==> config.mk <==
export PLATFORM = ihp-sg13g2
export DESIGN_NAME = maxpool2x2_controller_flat
export DESIGN_NICKNAME = d
export VERILOG_FILES = /design/src/rtl/maxpool2x2_controller_if.sv /design/src/rtl/maxpool2x2_controller.sv /design/src/flat_wrapper.sv
export SDC_FILE = /design/constraint.sdc
export NUM_CORES = 1
export LEC_CHECK = 0
export BUFFER_PORTS_ARGS = -buffer_cell sg13g2_buf_2
export CORE_ASPECT_RATIO = 1.5
export CORE_UTILIZATION = 25
export DETAILED_ROUTE_END_ITERATION = 8
export SYNTH_ARGS = -nofsm -noshare
export SYNTH_HDL_FRONTEND = slang
export SYNTH_SLANG_ARGS = --single-unit
==> constraint.sdc <==
create_clock -name clk -period 2.2 [get_ports clk]
set_input_delay 0.22 -clock clk [delete_from_list [all_inputs] [get_ports clk]]
set_output_delay 0.22 -clock clk [all_outputs]
set_load 0.02 [all_outputs]
==> src/rtl/maxpool2x2_controller_if.sv <==
// rtl/maxpool2x2_controller_if.sv - handshake and BRAM port bundle for the 2x2 max-pool controller
//
// Purpose: groups the start/busy/done handshake, the conv BRAM read port and
// the pool BRAM write port of maxpool2x2_controller.
// Ports (signals):
//   start      controller input   run request, sampled only in IDLE
//   busy       controller output  run in progress
//   done       controller output  one-cycle completion pulse
//   ena_in     controller output  conv BRAM read enable
//   addra_in   controller output  conv BRAM read address
//   douta_in   controller input   conv BRAM read data, signed
//   ena_out    controller output  pool BRAM enable
//   wea_out    controller output  pool BRAM write enable
//   addra_out  controller output  pool BRAM write address
//   dina_out   controller output  pooled value
// Modports: master = controller side, slave = environment/BRAM side.
interface maxpool2x2_controller_if #(
    parameter int DATA_WIDTH         = 16,
    parameter int ADDRESS_LENGTH_IN  = 10,
    parameter int ADDRESS_LENGTH_OUT = 8
);
    logic                          start;
    logic                          busy;
    logic                          done;
    logic                          ena_in;
    logic [ADDRESS_LENGTH_IN-1:0]  addra_in;
    logic [DATA_WIDTH-1:0]         douta_in;
    logic                          ena_out;
    logic                          wea_out;
    logic [ADDRESS_LENGTH_OUT-1:0] addra_out;
    logic [DATA_WIDTH-1:0]         dina_out;

    modport master (
        input  start, douta_in,
        output busy, done, ena_in, addra_in, ena_out, wea_out, addra_out, dina_out
    );

    modport slave (
        output start, douta_in,
        input  busy, done, ena_in, addra_in, ena_out, wea_out, addra_out, dina_out
    );
endinterface

==> src/rtl/maxpool2x2_controller.sv <==
// rtl/maxpool2x2_controller.sv - signed 2x2 stride-2 max pool sequencer between conv and pool BRAMs
//
// Purpose: on a start pulse, reads one IN_WIDTH x IN_HEIGHT feature map from the
// conv BRAM (one read per cycle, windows in raster order), keeps a signed running
// max per 2x2 window and writes one pooled sample per window to the pool BRAM.
// Ports:
//   clk   clock
//   rstn  asynchronous active-low reset
//   bus   maxpool2x2_controller_if.master (start/busy/done, conv read port, pool write port)
// Optional feature: define MAXPOOL_RELU_EN to clamp negative pooled values to 0.
module maxpool2x2_controller #(
    parameter int IN_WIDTH           = 24,
    parameter int IN_HEIGHT          = 24,
    parameter int DATA_WIDTH         = 16,
    parameter int ADDRESS_LENGTH_IN  = 10,
    parameter int ADDRESS_LENGTH_OUT = 8,
    parameter int RD_LATENCY         = 1
) (
    input  logic                    clk,
    input  logic                    rstn,
    maxpool2x2_controller_if.master bus
);
    localparam int OUT_W = IN_WIDTH / 2;
    localparam int OUT_H = IN_HEIGHT / 2;
    localparam int N     = OUT_W * OUT_H;
    localparam int AI    = ADDRESS_LENGTH_IN;
    localparam int AO    = ADDRESS_LENGTH_OUT;
    localparam int DW    = DATA_WIDTH;
    localparam int CW    = AO + 1;
    localparam int TL    = RD_LATENCY - 1;

    typedef enum logic [1:0] {
        S_IDLE  = 2'd0,
        S_READ  = 2'd1,
        S_DRAIN = 2'd2,
        S_FIN   = 2'd3
    } state_t;

    state_t               r_state;
    state_t               w_state_next;

    logic [AI-1:0]        r_ox;
    logic [AI-1:0]        r_oy;
    logic [1:0]           r_sub;            // {dy, dx} inside the current window

    logic                 r_tag_v [RD_LATENCY];
    logic                 r_tag_f [RD_LATENCY];
    logic                 r_tag_l [RD_LATENCY];

    logic signed [DW-1:0] r_max;
    logic                 r_wr_en;
    logic [AO-1:0]        r_wr_addr;
    logic [DW-1:0]        r_wr_data;
    logic [CW-1:0]        r_wr_cnt;         // one bit wider so N == 2^AO still compares

    logic                 w_reading;
    logic                 w_start_acc;
    logic                 w_last_col;
    logic                 w_last_read;
    logic                 w_issue_wr;
    logic                 w_final_wr;
    logic [AI-1:0]        w_rd_addr;
    logic signed [DW-1:0] w_din;
    logic signed [DW-1:0] w_max_next;
    logic signed [DW-1:0] w_pool_val;

    assign w_reading   = (r_state == S_READ);
    assign w_start_acc = (r_state == S_IDLE) && bus.start;
    assign w_last_col  = (r_ox == AI'(OUT_W - 1));
    assign w_last_read = w_reading && (r_sub == 2'd3) && w_last_col && (r_oy == AI'(OUT_H - 1));

    // (2*oy+dy)*IN_WIDTH + 2*ox + dx; trailing odd row/column never addressed
    assign w_rd_addr = (AI'(2) * r_oy + AI'(r_sub[1])) * AI'(IN_WIDTH)
                     + AI'(2) * r_ox + AI'(r_sub[0]);

    // The oldest tag lines up with the data currently on douta_in
    assign w_din      = bus.douta_in;
    assign w_max_next = (r_tag_f[TL] || (w_din > r_max)) ? w_din : r_max;
    assign w_issue_wr = r_tag_v[TL] && r_tag_l[TL];
    assign w_final_wr = r_wr_en && (r_wr_cnt == CW'(N));

`ifdef MAXPOOL_RELU_EN
    assign w_pool_val = w_max_next[DW-1] ? '0 : w_max_next;
`else
    assign w_pool_val = w_max_next;
`endif

    // FSM state register
    always_ff @(posedge clk or negedge rstn) begin
        if (!rstn) begin
            r_state <= S_IDLE;
        end else begin
            r_state <= w_state_next;
        end
    end

    // FSM next state
    always_comb begin
        w_state_next = r_state;
        case (r_state)
            S_IDLE:  if (bus.start)  w_state_next = S_READ;
            S_READ:  if (w_last_read) w_state_next = S_DRAIN;
            S_DRAIN: if (w_final_wr)  w_state_next = S_FIN;
            S_FIN:   w_state_next = S_IDLE;
            default: w_state_next = S_IDLE;
        endcase
    end

    // FSM outputs
    always_comb begin
        bus.busy      = (r_state != S_IDLE);
        bus.done      = (r_state == S_FIN);
        bus.ena_in    = w_reading;
        bus.addra_in  = w_reading ? w_rd_addr : '0;
        bus.ena_out   = r_wr_en;
        bus.wea_out   = r_wr_en;
        bus.addra_out = r_wr_addr;
        bus.dina_out  = r_wr_data;
    end

    // Window / sub-window read counters
    always_ff @(posedge clk or negedge rstn) begin
        if (!rstn) begin
            r_ox  <= '0;
            r_oy  <= '0;
            r_sub <= '0;
        end else if (w_start_acc) begin
            r_ox  <= '0;
            r_oy  <= '0;
            r_sub <= '0;
        end else if (w_reading) begin
            r_sub <= r_sub + 2'd1;
            if (r_sub == 2'd3) begin
                if (w_last_col) begin
                    r_ox <= '0;
                    r_oy <= r_oy + AI'(1);
                end else begin
                    r_ox <= r_ox + AI'(1);
                end
            end
        end
    end

    // Read-issue tags travel alongside the BRAM latency
    always_ff @(posedge clk or negedge rstn) begin
        if (!rstn) begin
            for (int i = 0; i < RD_LATENCY; i++) begin
                r_tag_v[i] <= 1'b0;
                r_tag_f[i] <= 1'b0;
                r_tag_l[i] <= 1'b0;
            end
        end else begin
            r_tag_v[0] <= w_reading;
            r_tag_f[0] <= w_reading && (r_sub == 2'd0);
            r_tag_l[0] <= w_reading && (r_sub == 2'd3);
            for (int i = 1; i < RD_LATENCY; i++) begin
                r_tag_v[i] <= r_tag_v[i-1];
                r_tag_f[i] <= r_tag_f[i-1];
                r_tag_l[i] <= r_tag_l[i-1];
            end
        end
    end

    // Running max and write port; address/data are zero outside write cycles
    always_ff @(posedge clk or negedge rstn) begin
        if (!rstn) begin
            r_max     <= '0;
            r_wr_en   <= 1'b0;
            r_wr_addr <= '0;
            r_wr_data <= '0;
            r_wr_cnt  <= '0;
        end else begin
            if (r_tag_v[TL]) begin
                r_max <= w_max_next;
            end
            r_wr_en   <= w_issue_wr;
            r_wr_addr <= w_issue_wr ? r_wr_cnt[AO-1:0] : '0;
            r_wr_data <= w_issue_wr ? w_pool_val : '0;
            if (w_start_acc) begin
                r_wr_cnt <= '0;
            end else if (w_issue_wr) begin
                r_wr_cnt <= r_wr_cnt + CW'(1);
            end
        end
    end
endmodule

==> src/flat_wrapper.sv <==
// flat-port wrapper written by rule: the top's interface ports become plain ports
module maxpool2x2_controller_flat 
#(
    parameter int IN_WIDTH           = 24,
    parameter int IN_HEIGHT          = 24,
    parameter int DATA_WIDTH         = 16,
    parameter int ADDRESS_LENGTH_IN  = 10,
    parameter int ADDRESS_LENGTH_OUT = 8,
    parameter int RD_LATENCY         = 1
)
  (clk, rstn, bus_start, bus_douta_in, bus_busy, bus_done, bus_ena_in, bus_addra_in, bus_ena_out, bus_wea_out, bus_addra_out, bus_dina_out);
  maxpool2x2_controller_if #(.DATA_WIDTH(DATA_WIDTH), .ADDRESS_LENGTH_IN(ADDRESS_LENGTH_IN), .ADDRESS_LENGTH_OUT(ADDRESS_LENGTH_OUT)) bus_i ();
  input  logic clk;
  input  logic rstn;
  input wire logic [$bits(bus_i.start)-1:0] bus_start;
  input wire logic [$bits(bus_i.douta_in)-1:0] bus_douta_in;
  output wire logic [$bits(bus_i.busy)-1:0] bus_busy;
  output wire logic [$bits(bus_i.done)-1:0] bus_done;
  output wire logic [$bits(bus_i.ena_in)-1:0] bus_ena_in;
  output wire logic [$bits(bus_i.addra_in)-1:0] bus_addra_in;
  output wire logic [$bits(bus_i.ena_out)-1:0] bus_ena_out;
  output wire logic [$bits(bus_i.wea_out)-1:0] bus_wea_out;
  output wire logic [$bits(bus_i.addra_out)-1:0] bus_addra_out;
  output wire logic [$bits(bus_i.dina_out)-1:0] bus_dina_out;
  assign bus_i.start = bus_start;
  assign bus_i.douta_in = bus_douta_in;
  assign bus_busy = bus_i.busy;
  assign bus_done = bus_i.done;
  assign bus_ena_in = bus_i.ena_in;
  assign bus_addra_in = bus_i.addra_in;
  assign bus_ena_out = bus_i.ena_out;
  assign bus_wea_out = bus_i.wea_out;
  assign bus_addra_out = bus_i.addra_out;
  assign bus_dina_out = bus_i.dina_out;
  maxpool2x2_controller #(.IN_WIDTH(IN_WIDTH), .IN_HEIGHT(IN_HEIGHT), .DATA_WIDTH(DATA_WIDTH), .ADDRESS_LENGTH_IN(ADDRESS_LENGTH_IN), .ADDRESS_LENGTH_OUT(ADDRESS_LENGTH_OUT), .RD_LATENCY(RD_LATENCY)) u_core (.clk(clk), .rstn(rstn), .bus(bus_i));
endmodule
Word level (Yosys, flattened, before mapping)
Index checks and enable logic that the tools add are counted.

Output and inout port bits: 39. Word-level logic and storage cells: 69. Bits in registers: 77.

Equality and inequality tests: 10. Reduce and logical (&&, ||, !) cells: 18. Magnitude comparators: 1. Add/subtract/negate cells: 7. $mul: 1. Multiplexer cells: 20.

Operator list (number): $mux 10 (9); $mux 16 (2); $add 10x1->10 (2); $add 10x1->10 const B (2); $eq 10x4->1 const B (2); $mux 9 (2); $gt 16x16->1 (1); $add 10x10->10 (1); $mul 10x2->7 const B (1); $mux 2 (5); $reduce_bool 2->1 (5); $add 9x1->9 const B (1); $eq 9x8->1 const B (1); $mux 8 (1); $pmux 2 s4 (1); $logic_and 1x1->1 (7); $eq 2x2->1 const B (3); $reduce_and 3->1 (2); $logic_not 2->1 (2); $ne 2x2->1 const B (2); $add 2x1->2 const B (1); $eq 2x1->1 const B (1); $ne 2x1->1 const B (1); $reduce_and 2->1 (1); $logic_or 1x1->1 (1).

Depth between registers and ports, before layout
Gate-level depths: netlist of the first run.

Word-level depth: 6. Gate-level depth with buffers: 11.

Worst setup path after synthesis of the first run
OpenSTA, ideal clock, no wires.

Path kind: register to register. Start point: register u_core.r_max[9]. End point: register u_core.r_max[6]. Period minus slack after synthesis: 1.615 ns. Cell stages (with the launch flop): 9. Path buffers: 1. Arrival: 1.493 ns. Path slack: 0.585 ns. Library setup time: 0.122 ns. Data required time: 2.078 ns. Cells stage by stage: dfrbpq_1 nand2b_1 nand4_1 or4_1 nor4_2 a221oi_1 nor4_2 buf_8 mux2_1.

Longest elaborated chain between the ends: 3.

RTL lines: start, declared (line maxpool2x2_controller.sv:50) `logic signed [DW-1:0] r_max;`; start signal, assigned (line maxpool2x2_controller.sv:174) `r_max <= w_max_next;`; $gt 16x16->1 (line maxpool2x2_controller.sv:78) `assign w_max_next = (r_tag_f[TL] || (w_din > r_max)) ? w_din : r_max;`; $logic_or 1x1->1 (line maxpool2x2_controller.sv:78); $mux 16 (line maxpool2x2_controller.sv:78).

No other way between the ends. A chain may end at the register's enable or synchronous reset.

Worst setup path after layout of the first run
Start point: register u_core.r_oy[0]. End point: output bus_addra_in[9].

Longest elaborated chain between the ends: 5.

RTL lines: start, declared (line maxpool2x2_controller.sv:43) `logic [AI-1:0] r_oy;`; start signal, assigned (line maxpool2x2_controller.sv:136) `r_oy <= r_oy + AI'(1);`; $add 10x1->10 (line maxpool2x2_controller.sv:73) `assign w_rd_addr = (AI'(2) * r_oy + AI'(r_sub[1])) * AI'(IN_WIDTH)`; $mul 10x2->7 (line maxpool2x2_controller.sv:73); $add 10x10->10 (line maxpool2x2_controller.sv:74) `+ AI'(2) * r_ox + AI'(r_sub[0]);`; $add 10x1->10 (line maxpool2x2_controller.sv:74); $mux 10 (line maxpool2x2_controller.sv:114) `bus.addra_in = w_reading ? w_rd_addr : '0;`; end, declared (line flat_wrapper.sv:20) `output wire logic [$bits(bus_i.addra_in)-1:0] bus_addra_in;`.

No other way between the ends.

==> run summary, run 1 <==
The fraction of final layout cells with drive strength greater than 1 is between 10% and 20%. The routed length per instance came out at around 25 um. The final number of hold-violating endpoints came out at 0. The worst hold slack is approximately 0.14 ns.

The number of global-route vias before repair is around 3300. The detailed placement HPWL came out at between 10 and 15 mm. The number of clock sinks seen by CTS is 77. The aggregate routed wire length is ~14 mm. Prior to clock tree synthesis, the placed netlist has a worst setup slack of ~0.43 ns. The final weighted congestion in routability-driven placement came out at 0.480. The stage delay of the slowest cell on the critical path came out at ~0.25 ns. The relative slew slack is roughly 90%.

The achievable clock frequency came out at 488 MHz. The total standard cell area after synthesis came out at around 0.0079 mm^2. The maximum number of pins on one net before global-route repair is 17.

The static leakage came out at around 1400 nW. The post-route antenna net violation count is 0. Sorting the synthesized cells by how often they occur yields dfrbpq_1, and2_1, nor2_1. The final number of setup-violating endpoints is 0. The global-route wire length before repair is approximately 23 mm. The largest area contributor in the synthesized netlist is dfrbpq_1. The path category of the worst min-delay check is in -> reg.

The non-filler instance count after layout is 559. The critical path goes through buf_1 > nand2b_1 > a221oi_1 > nor2_1 > and2_1 > a221oi_1 > or3_1 > a21o_1 > buf_2. The overall power is 3.83 mW. By area the synthesized netlist is led by dfrbpq_1, mux2_1, xnor2_1. The inserted tap cell count came out at 0. The power per standard cell area is between 400 and 500 mW/mm^2. The clock latency of the later-clocked register in the worst-skew pair came out at 0.30 ns. Data on the critical path is required at its endpoint by 1.98 ns. The starting DRC count in detailed routing is 139. The data arrival time of the worst path came out at between 1.5 and 2 ns.

The post-route clock period utilization came out at between 90% and 100%. TritonCTS built the clock tree. The synthesized net count came out at between 400 and 500. The total number of vias came out at roughly 3300. The remaining design rule violation count is 0. The critical setup path kind is reg -> out.

The final count of pins violating max slew came to 0. The number of unique standard cell types used by synthesis is 32. The max-cap violation count is 0. The synthesized instance count is between 400 and 500. The remaining global-route overflow came out at 0.

The worst-path maximum fanout is 6. The most used flip-flop cell after synthesis is dfrbpq_1. The number of placed I/O pins came out at between 50 and 60. The overall die area came out at 0.0455 mm^2. The final reports fail on fanout limit. The initial cell density of the core is 25.4%. STA classifies the critical path startpoint as a flop.

The clock-pin slew of the registers on the worst-case setup and hold paths is approximately 0.030 ns. The amount of wire on Metal3 after detailed routing is around 5.3 mm. The critical path endpoint category is an output port.

Setup repair after global routing could not meet its margin everywhere. CTS built an H-tree with a depth of 4. Across all setup checks in the final design, the least slack found is 0.151 ns. Among the stages of the critical path, the cell type that occurs most often is a221oi_1.

The wire length the detailed router placed on Metal2 came out at 8.75 mm. The minimum clock period after layout came out at between 2 and 2.5 ns. The core area came out at 0.0311 mm^2. The CTS root buffer is buf_8. The initial antenna violation count is 0. The sum of Metal4 wire segment lengths after detailed routing came out at approximately 220 um. The layout net count is about 580. Across the routed clock network, the largest skew measured is roughly 0.013 ns. TritonCTS created 17 clock buffers.

The number of warning messages in the yosys log came out at 1. The max-fanout violation count came out at 1. The top cell type by area accounts for 47.7% of the synthesized area. The flow ran to the end, but the final reports show violations.

The number of placed instances, taps included came out at between 500 and 600. dfrbpq_1 is the most common cell in the netlist. The post-synthesis to final-layout area growth came out at 16.5%. The width of the die came out at between 150 and 200 um. The final standard cell utilization of the core came out at 29.6%. The total global routing track utilization came out at under 10%. The slew at the pin with the worst max-slew slack came out at between 0.2 and 0.25 ns. The pre-antenna-repair detailed-routing pass consisted of 4 iterations. The total of hold buffers inserted after clock tree synthesis is 0.

The number of buffers on the longest clock path came out at 2. The average via count per standard cell is approximately 6. In this run the vertical extent of the chip is 253 um. In this run the tool buffered the top-level ports with 57 buffer cells. Averaged over all synthesized cells, the footprint is about 17 um^2. The total of flip-flops plus latches after synthesis is 77.

The cell row count is 57. The worst-case IR drop observed on VDD is 8050 uV. The post-synthesis sequential area ratio is about 48%. The repair_antennas step left the layout with diodes totalling 0. The total of fill cells in the finished design came out at 2061. The cell with the largest stage delay on the worst path is dfrbpq_1.
==> critical path, delay by kind of cell, from the launching register on <==
family                 cells  cell delay (ns)
AO/OA/AOI/OAI              3             0.53
flip-flops                 1             0.25
AND/OR/NAND/NOR            4             0.49
buffers and inverters      2             0.27
==> cells in the final DEF, fill, tap and decap left out <==
cell type / instances
nand2_1: 29
buf_2: 59
or2_1: 3
a21oi_1: 19
o21ai_1: 11
a221oi_1: 5
buf_16: 16
and2_1: 50
nor4_2: 3
nand3_1: 10
nor2b_1: 10
nor2_1: 48
nor3_1: 14
mux2_2: 5
mux2_1: 28
xor2_1: 12
a21o_1: 10
inv_2: 1
buf_1: 36
buf_8: 1
nand2b_1: 21
dfrbpq_1: 77
nor4_1: 11
or4_1: 4
and3_1: 4
inv_1: 23
or3_1: 1
xnor2_1: 34
nand3b_1: 3
a22oi_1: 2
nand4_1: 8
and4_1: 1
==> metal layers <==
metal | vias to the layer above | share of wire [%] | global-route usage, %
Metal4 | 0 | 1.5 | 0.0488
Metal2 | 1451 | 61 | 12.5
Metal5 | - | 0 | 0
Metal3 | 29 | 37 | 5.75
Metal1 | 1813 | - | -
==> layout make-up <==
cell class | count | area (um^2) | share of cell area [%]
Clock inverter | 3 | 16.3 | 0.177
Inverter | 21 | 116 | 1.26
Sequential cell | 77 | 3770 | 41.0
Multi-Input combinational cell | 346 | 3750 | 40.8
Clock buffer | 17 | 749 | 8.14
Timing Repair Buffer | 95 | 797 | 8.65
==> flip-flops by register name, indices dropped and copies added, names as in the netlist <==
name                  cells
u_core.r_ox              10
u_core.bus.dina_out      16
u_core.r_tag_v            1
u_core.r_state            2
u_core.r_oy              10
u_core.r_tag_l            1
u_core.r_wr_cnt           9
u_core.bus.addra_out      8
u_core.bus.ena_out        1
u_core.r_max             16
u_core.r_sub              2
u_core.r_tag_f            1
==> per-stage QoR <==
stage / area, um^2 / TNS, ns
floorplan: 7900 / 0
finish: 9200 / 0
CTS: 9170 / 0
global route: 9200 / -0.00658
detailed placement: 8410 / 0
global placement: 8410 / 0
==> final timing paths <==
path,from,to,slack (ns),depth (start not counted)
max,u_core.r_oy[0]$_DFFE_PN0P_,bus_addra_in[9],0.15,9
min,bus_douta_in[5],u_core.r_max[5]$_DFFE_PN0P_,0.14,2
max reg2reg,u_core.r_max[2]$_DFFE_PN0P_,u_core.bus.dina_out[4]$_DFF_PN0_,0.47,8
min reg2reg,u_core.r_wr_cnt[7]$_DFFE_PN0P_,u_core.bus.addra_out[7]$_DFF_PN0_,0.27,1
max in group asynchronous,rstn,u_core.r_ox[4]$_DFFE_PN0P_,1.45,3
min in group asynchronous,rstn,u_core.r_wr_cnt[6]$_DFFE_PN0P_,0.20,1
==> kinds of logic after synthesis <==
logic type,Yosys count,share of synthesized area [%]
xor gates and xnor gates,46,8.45
and+or+nand+nor,220,25.1
muxes,33,7.69
AOI/OAI and AO/OA,47,6.24
buffers and inverters,52,4.78
DFF,77,47.7
==> report_power, final <==
part | switching (mW) | internal [mW]
Clock | 0.454 | 1.09
Sequential | 0.0331 | 1.94
Combinational | 0.129 | 0.188
Total | 0.617 | 3.22
==> repair_timing <==
| item | in CTS | in global routing |
|---|---|---|
| endpoints found under the setup margin | 0 | 2 |
| resized for setup | 0 | 0 |
| hold endpoints to repair | 0 | 0 |
| setup buffers | 0 | 4 |
Power figures use the tool's default switching activity.
==> inputs of run 2 (changes only) <==
--- a/config.mk
+++ b/config.mk
@@ -9,6 +9,7 @@
 export CORE_ASPECT_RATIO = 1.5
 export CORE_UTILIZATION = 25
 export DETAILED_ROUTE_END_ITERATION = 8
+export SETUP_SLACK_MARGIN = 0.3
 export SYNTH_ARGS = -nofsm -noshare
 export SYNTH_HDL_FRONTEND = slang
 export SYNTH_SLANG_ARGS = --single-unit
==> run summary, run 2 (synthesized netlist as in run 1, its figures left out) <==
Row generation in the floorplan step produced 57 rows. Once detail routing completed, the nets flagged for antenna violations numbered 0. Setup repair after global routing could not meet its margin everywhere.

Net switching is 16.1% of the power. The clock latency of the later-clocked register in the worst-skew pair came out at 0.30 ns. The overall power is roughly 3.8 mW.

From synthesis to final layout, the design area changed by 18.5%. The final reports fail on fanout limit. The data arrival time of the worst path came out at roughly 1.7 ns. The CTS root buffer is buf_8. The overall die area came out at about 0.046 mm^2. The iteration count of the initial detailed-routing pass is 4.

The maximum number of pins on one net before global-route repair is 17. The beginning of the critical path is u_core.r_oy[0]$_DFFE_PN0P_. Headroom to the max-slew limit came out at roughly nine tenths. CTS built an H-tree with a depth of 4. The worst supply voltage drop on vdd came out at 6680 uV. The max-cap violation count came out at 0. The width of the die came out at between 150 and 200 um.

TritonCTS built the clock tree. The max-fanout violation count came out at 1. The remaining design rule violation count came out at 0. The core area is approximately 0.031 mm^2. The origin of the worst min-delay path is bus_douta_in[5]. The power per standard cell area is approximately 400 mW/mm^2. The sequential power share is between 50% and 60%. Leaving out fill and tap cells, the most frequent cell in the layout is dfrbpq_1.

The critical path goes through buf_8 > nand2b_1 > a221oi_1 > nor2_1 > and2_1 > a221oi_1 > or3_1 > a21o_1 > buf_8. In the final layout, the share of cells above drive strength 1 is 16.7%. The largest individual stage delay along the critical path comes from the cell a221oi_1. The final number of setup-violating endpoints came out at 0. The final antenna diode count is 0. After detailed routing, the number of vias per cell comes to approximately 6. The remaining global-route overflow came out at 0. The routed length per instance is 25.7 um. The initial cell density of the core came out at 25.4%.

The total global routing track utilization came out at about 4.4%. The stage delay of the slowest cell on the critical path came out at around 0.24 ns. The data required time at the worst endpoint is just under 2 ns. The number of global-route vias before repair came out at 3379. The filler cells instantiated in the layout total between 2000 and 2500. The share of power burned in the clock network is a little over 40%. The number of placed I/O pins is 58. Together, buffers and inverters on the worst path number 2. After routing, the total negative slack on setup checks comes to 0 ns. The inserted tap cell count is 0.

The number of buffers on the longest clock path is 2. In the layout the commonest cells are dfrbpq_1, buf_2, and2_1. The final count of pins violating max slew came out at 0. The flow ran to the end, but the final reports show violations.

The initial antenna violation count came out at 0. The gate family responsible for the most delay along the worst path is compound AO/OA/AOI/OAI gates. In this run the worst hold path is classified as in -> reg. The startpoint identified for the worst register-to-register timing path is u_core.r_max[2]$_DFFE_PN0P_.

The worst-path maximum fanout came out at 5. Input and output buffers added on the ports amount to between 50 and 60. The final number of hold-violating endpoints is 0. The routed layout has between 3000 and 4000 vias. The cell-internal power is about 3.2 mW.

The slew at the pin with the worst max-slew slack came out at 0.231 ns. The setup path with the least slack is of type reg -> out. At the end of routability-driven placement, the weighted congestion stood at roughly 0.48.

The detailed placement HPWL came out at about 11 mm. The worst setup path is captured at an output port. The part of the power in combinational logic came out at around 8.3%.

The number of clock sinks seen by CTS is 77. After clock tree synthesis, the clock-pin slew on the worst setup and hold paths is ~0.03 ns. The total net switching power came out at roughly 0.62 mW. The global-route wire length before repair is around 23 mm. The starting DRC count in detailed routing came out at approximately 150. The achievable clock frequency is between 500 and 600 MHz. The minimum clock period after layout came out at about 1.9 ns. The die extent in y is 253 um. The type of origin of the critical path is a flop. The final layout contains routed wiring with a total length of around 15 mm. The analysis attributes to cell leakage a power of 1420 nW. The clock skew after layout is about 0.018 ns.

Buffers inserted during clock tree synthesis total 17. At the end of the flow, the number of nets in the layout was just under 600. The post-route clock period utilization came out at 85.9%.
run 2: final cells by class:
class | instances | area, um^2 | share of cell area (%)
clock inverters | 3 | 16.3 | 0.174
flip-flops and latches | 77 | 3780 | 40.3
clock buffers | 17 | 749 | 8.00
repair buffers | 105 | 925 | 9.88
inverters | 21 | 116 | 1.24
multi-input cells | 346 | 3780 | 40.3
run 2: power groups by stage:
| stage | Clock, mW | Sequential (mW) | Combinational [mW] |
|---|---|---|---|
| floorplan | 0 | 1.98 | 0.253 |
| global placement | 0 | 1.99 | 0.310 |
| detailed placement | 0 | 1.99 | 0.318 |
| CTS | 1.58 | 1.97 | 0.320 |
| global route | 1.64 | 1.98 | 0.347 |
| finish | 1.55 | 1.97 | 0.318 |
run 2: routing by layer:
layer / part of all wire [%] / wire length, um / GRT usage, % / vias to the layer above
Metal1: - / - / - / 1833
Metal2: 61 / 8990 / 12.8 / 1483
Metal3: 37 / 5360 / 5.64 / 42
Metal4: 2.0 / 293 / 0.166 / 0
Metal5: 0 / 0 / 0 / -
run 2: path summary, 6_finish.rpt:
| path | endpoint | slack, ns | cells past startpoint |
|---|---|---|---|
| worst max register to register | u_core.bus.dina_out[11]$_DFF_PN0_ | 0.46 | 8 |
| worst min register to register | u_core.bus.addra_out[7]$_DFF_PN0_ | 0.27 | 1 |
| min in group asynchronous | u_core.r_wr_cnt[6]$_DFFE_PN0P_ | 0.20 | 1 |
| worst min-delay path | u_core.r_max[5]$_DFFE_PN0P_ | 0.13 | 2 |
| worst max-delay path | bus_addra_in[9] | 0.31 | 9 |
| max in group asynchronous | u_core.r_ox[4]$_DFFE_PN0P_ | 1.45 | 3 |
run 2: what timing repair did:
| action | CTS | global route |
|---|---|---|
| resized for setup | 8 | 7 |
| hold buffers | 0 | 0 |
| setup buffers | 9 | 5 |
| setup endpoints to repair | 3 | 3 |
| pin swaps | 6 | 6 |
run 2: metrics by stage:
step | util, % | std cells | cell area, um^2 | hold slack (ns) | setup slack, ns
final | 30.1 | 569 | 9360 | 0.132 | 0.311
after global routing | 30.1 | 569 | 9360 | 0.0869 | 0.188
after CTS | 29.8 | 564 | 9270 | 0.122 | 0.283
after detailed placement | 27.0 | 535 | 8410 | 0.265 | 0.432
after global placement | 27.0 | 535 | 8410 | 0.259 | 0.440
after floorplan | - | 475 | 7900 | 0.254 | 0.585
==> inputs of run 3 (changes only) <==
--- a/config.mk
+++ b/config.mk
@@ -8,8 +8,10 @@
 export BUFFER_PORTS_ARGS = -buffer_cell sg13g2_buf_2
 export CORE_ASPECT_RATIO = 1.5
 export CORE_UTILIZATION = 25
+export CTS_BUF_LIST = sg13g2_buf_8
 export DETAILED_ROUTE_END_ITERATION = 8
 export SETUP_SLACK_MARGIN = 0.3
 export SYNTH_ARGS = -nofsm -noshare
 export SYNTH_HDL_FRONTEND = slang
 export SYNTH_SLANG_ARGS = --single-unit
+export TNS_END_PERCENT = 10
==> constraint.sdc (replaced) <==
create_clock -name clk -period 1.8 [get_ports clk]
set_input_delay 0.18 -clock clk [delete_from_list [all_inputs] [get_ports clk]]
set_output_delay 0.18 -clock clk [all_outputs]
set_load 0.02 [all_outputs]
==> run summary, run 3 (synthesized netlist as in run 1, its figures left out) <==
The flow ran to the end, but the final reports show violations. The checks that failed: fanout limit. Detailed placement ended at an HPWL of about 11 mm. The CTS root buffer is buf_8. The overall die area is ~0.046 mm^2. STA classifies the critical path startpoint as a flop. The switching part of the total came out at 16.4%. The worst supply voltage drop on vdd is a little under 5000 uV. The achievable clock frequency came out at a little under 600 MHz. The cell with the largest stage delay on the worst path is dfrbpq_2. The total net switching power is 0.658 mW.

The largest single stage delay on the critical path is ~0.22 ns. On the final layout, the worst clock skew is a little over 0.005 ns. For this block, the routed nets add up to 14.9 mm of wire. The total of fill cells in the finished design came out at roughly 2100. The remaining design rule violation count is 0. Summed over all layers, the global routing overflow is 0. The number of levels in the clock H-tree is 4. The final number of setup-violating endpoints is 0. For this design the top-level I/O count stands at 58. The clock-pin slew of the registers on the worst-case setup and hold paths is around 0.03 ns.

After detailed routing, the average wire length per cell comes to 25.7 um. The max-fanout violation count came out at 1. The critical path is of the reg -> out type.

In the layout the commonest cells are buf_2, dfrbpq_1, and2_1. The path class of the tightest hold or removal check is in -> reg. In this run the worst setup path begins at u_core.r_oy[0]$_DFFE_PN0P_.

The inserted tap cell count is 0. The post-route antenna net violation count is 0. The launch point of the worst reg-to-reg path is u_core.r_max[1]$_DFFE_PN0P_. The total of hold buffers inserted after clock tree synthesis is 0. The worst slack after detailed placement is ~0.12 ns. STA classifies the critical path endpoint as an output port. The share of total power dissipated in combinational logic is 11.5%. The final setup slack of the worst path came out at between 0.08 and 0.09 ns.

The final number of hold-violating endpoints is 0. Port buffering added 57 buffers. The worst-path maximum fanout came out at 6.

The die extent in y is 253 um. The iteration count of the initial detailed-routing pass is 4. Walking the worst path, the cells encountered are nand2b_1 > buf_1 > o21ai_1 > o21ai_1 > buf_2 > a21o_1 > a221oi_1 > or3_1 > a21o_1 > buf_2. The average via count per standard cell came out at 5.87. The static leakage came out at approximately 1400 nW. The maximum number of pins on one net before global-route repair is 17. The final antenna diode count is 0.

In this run the most critical hold path is launched from bus_douta_in[10]. The power per standard cell area came out at 431 mW/mm^2. The global-route wire length before repair came out at ~23 mm. The cell-internal power came out at about 3.3 mW. TritonCTS built the clock tree. The initial antenna violation count is 0.

The number of buffers on the longest clock path is 2. The relative slew slack came out at 88.1%. The final weighted congestion in routability-driven placement is 0.480. The final count of pins violating max slew is 0. The slew at the pin with the worst max-slew slack is a little under 0.3 ns.

The clock latency of the later-clocked register in the worst-skew pair came out at around 0.23 ns. The data required time at the worst endpoint is between 1.5 and 2 ns. Of the cells placed in the final design, the portion with a size suffix greater than 1 is between 20% and 30%. The sequential power share came out at between 60% and 70%. The share of power burned in the clock network is between 20% and 30%. Of the available clock period, the critical path in the final layout requires between 90% and 100%. The cell row count is 57. The worst path in the final design needs a cycle of approximately 1.7 ns, including I/O delays and setup. Setup repair after global routing could not meet its margin everywhere.

The post-synthesis to final-layout area growth is 17.7%. The starting DRC count in detailed routing is between 100 and 150. The data arrival time of the worst path is roughly 1.5 ns. The max-cap violation count came out at 0.

The width of the die is between 150 and 200 um. The layout net count is 600. Once layout is complete, the cells apart from fillers number 582. The number of global-route vias before repair came to 3386. The total number of vias is roughly 3400. TritonCTS created 17 clock buffers. The core area came out at between 0.03 and 0.04 mm^2.

The number of placed instances, taps included is between 500 and 600. Counting every sink on the clock net gives 77. The initial cell density of the core is around 25%. The total global routing track utilization is 4.41%.
==> run 3: changes by cell type in the layout (fill, tap and decap cells not counted), moves of 5 or more <==
cell / delta
buf_16: -16
buf_2: +5
buf_8: +20
dfrbpq_1: -10
dfrbpq_2: +10
nor3_1: -5
nor3_2: +5
==> run 3: routing by layer <==
layer   global-route usage [%]  wire [um]  vias to the layer above
Metal1                       -          -                     1859
Metal2                    12.6       9290                     1505
Metal3                    5.83       5400                       51
Metal4                       0        246                        0
Metal5                       0          0                        -
==> run 3: power by group through the flow <==
| stage | clock [mW] | combinational, mW | sequential, mW |
|---|---|---|---|
| 2_1_floorplan | 0 | 0.309 | 2.42 |
| 3_3_place_gp | 0 | 0.400 | 2.43 |
| 3_5_place_dp | 0 | 0.404 | 2.43 |
| 4_1_cts | 1.16 | 0.406 | 2.41 |
| 5_1_grt | 1.23 | 0.498 | 2.42 |
| 6_report | 1.13 | 0.460 | 2.42 |
==> run 3: cell type report <==
type                    count  area (um^2)  share of cell area, %
inverters                  21          123                   1.33
clock inverters             3         16.3                  0.175
clock buffers              17          401                   4.31
flip-flops and latches     77         3800                   40.8
repair buffers            118         1090                   11.8
multi-input cells         346         3880                   41.6
==> run 3: worst paths after layout <==
kind / end / slack, ns / cells past startpoint
max: bus_addra_in[9] / 0.09 / 10
min: u_core.r_max[10]$_DFFE_PN0P_ / 0.17 / 2
min reg2reg: u_core.bus.addra_out[7]$_DFF_PN0_ / 0.27 / 1
max in group asynchronous: u_core.r_ox[2]$_DFFE_PN0P_ / 1.08 / 3
min in group asynchronous: u_core.bus.addra_out[7]$_DFF_PN0_ / 0.20 / 1
max reg2reg: u_core.r_max[13]$_DFFE_PN0P_ / 0.11 / 9
==> run 3: critical path: cells and delay by family (launching register included) <==
family,cells,cell delay [ns]
AOI/OAI and AO/OA,5,0.54
DFF,1,0.22
and+or+nand+nor,2,0.24
buffers and inverters,3,0.30
==> run 3: metrics by stage <==
stage	hold WS [ns]	utilization [%]	TNS (ns)	total power, mW	area [um^2]
2_1_floorplan	0.254	-	0	2.73	7910
3_3_place_gp	0.266	27.2	0	2.83	8480
3_5_place_dp	0.265	27.2	0	2.83	8480
4_1_cts	0.150	29.3	0	3.98	9110
5_1_grt	0.151	29.9	-0.150	4.16	9310
6_report	0.169	29.9	0	4.01	9310
==> run 3: timing repair <==
item / in CTS / in global routing
resized for setup: 23 / 29
setup buffers: 15 / 7
endpoints found under the setup margin: 39 / 48
pin swaps: 13 / 21
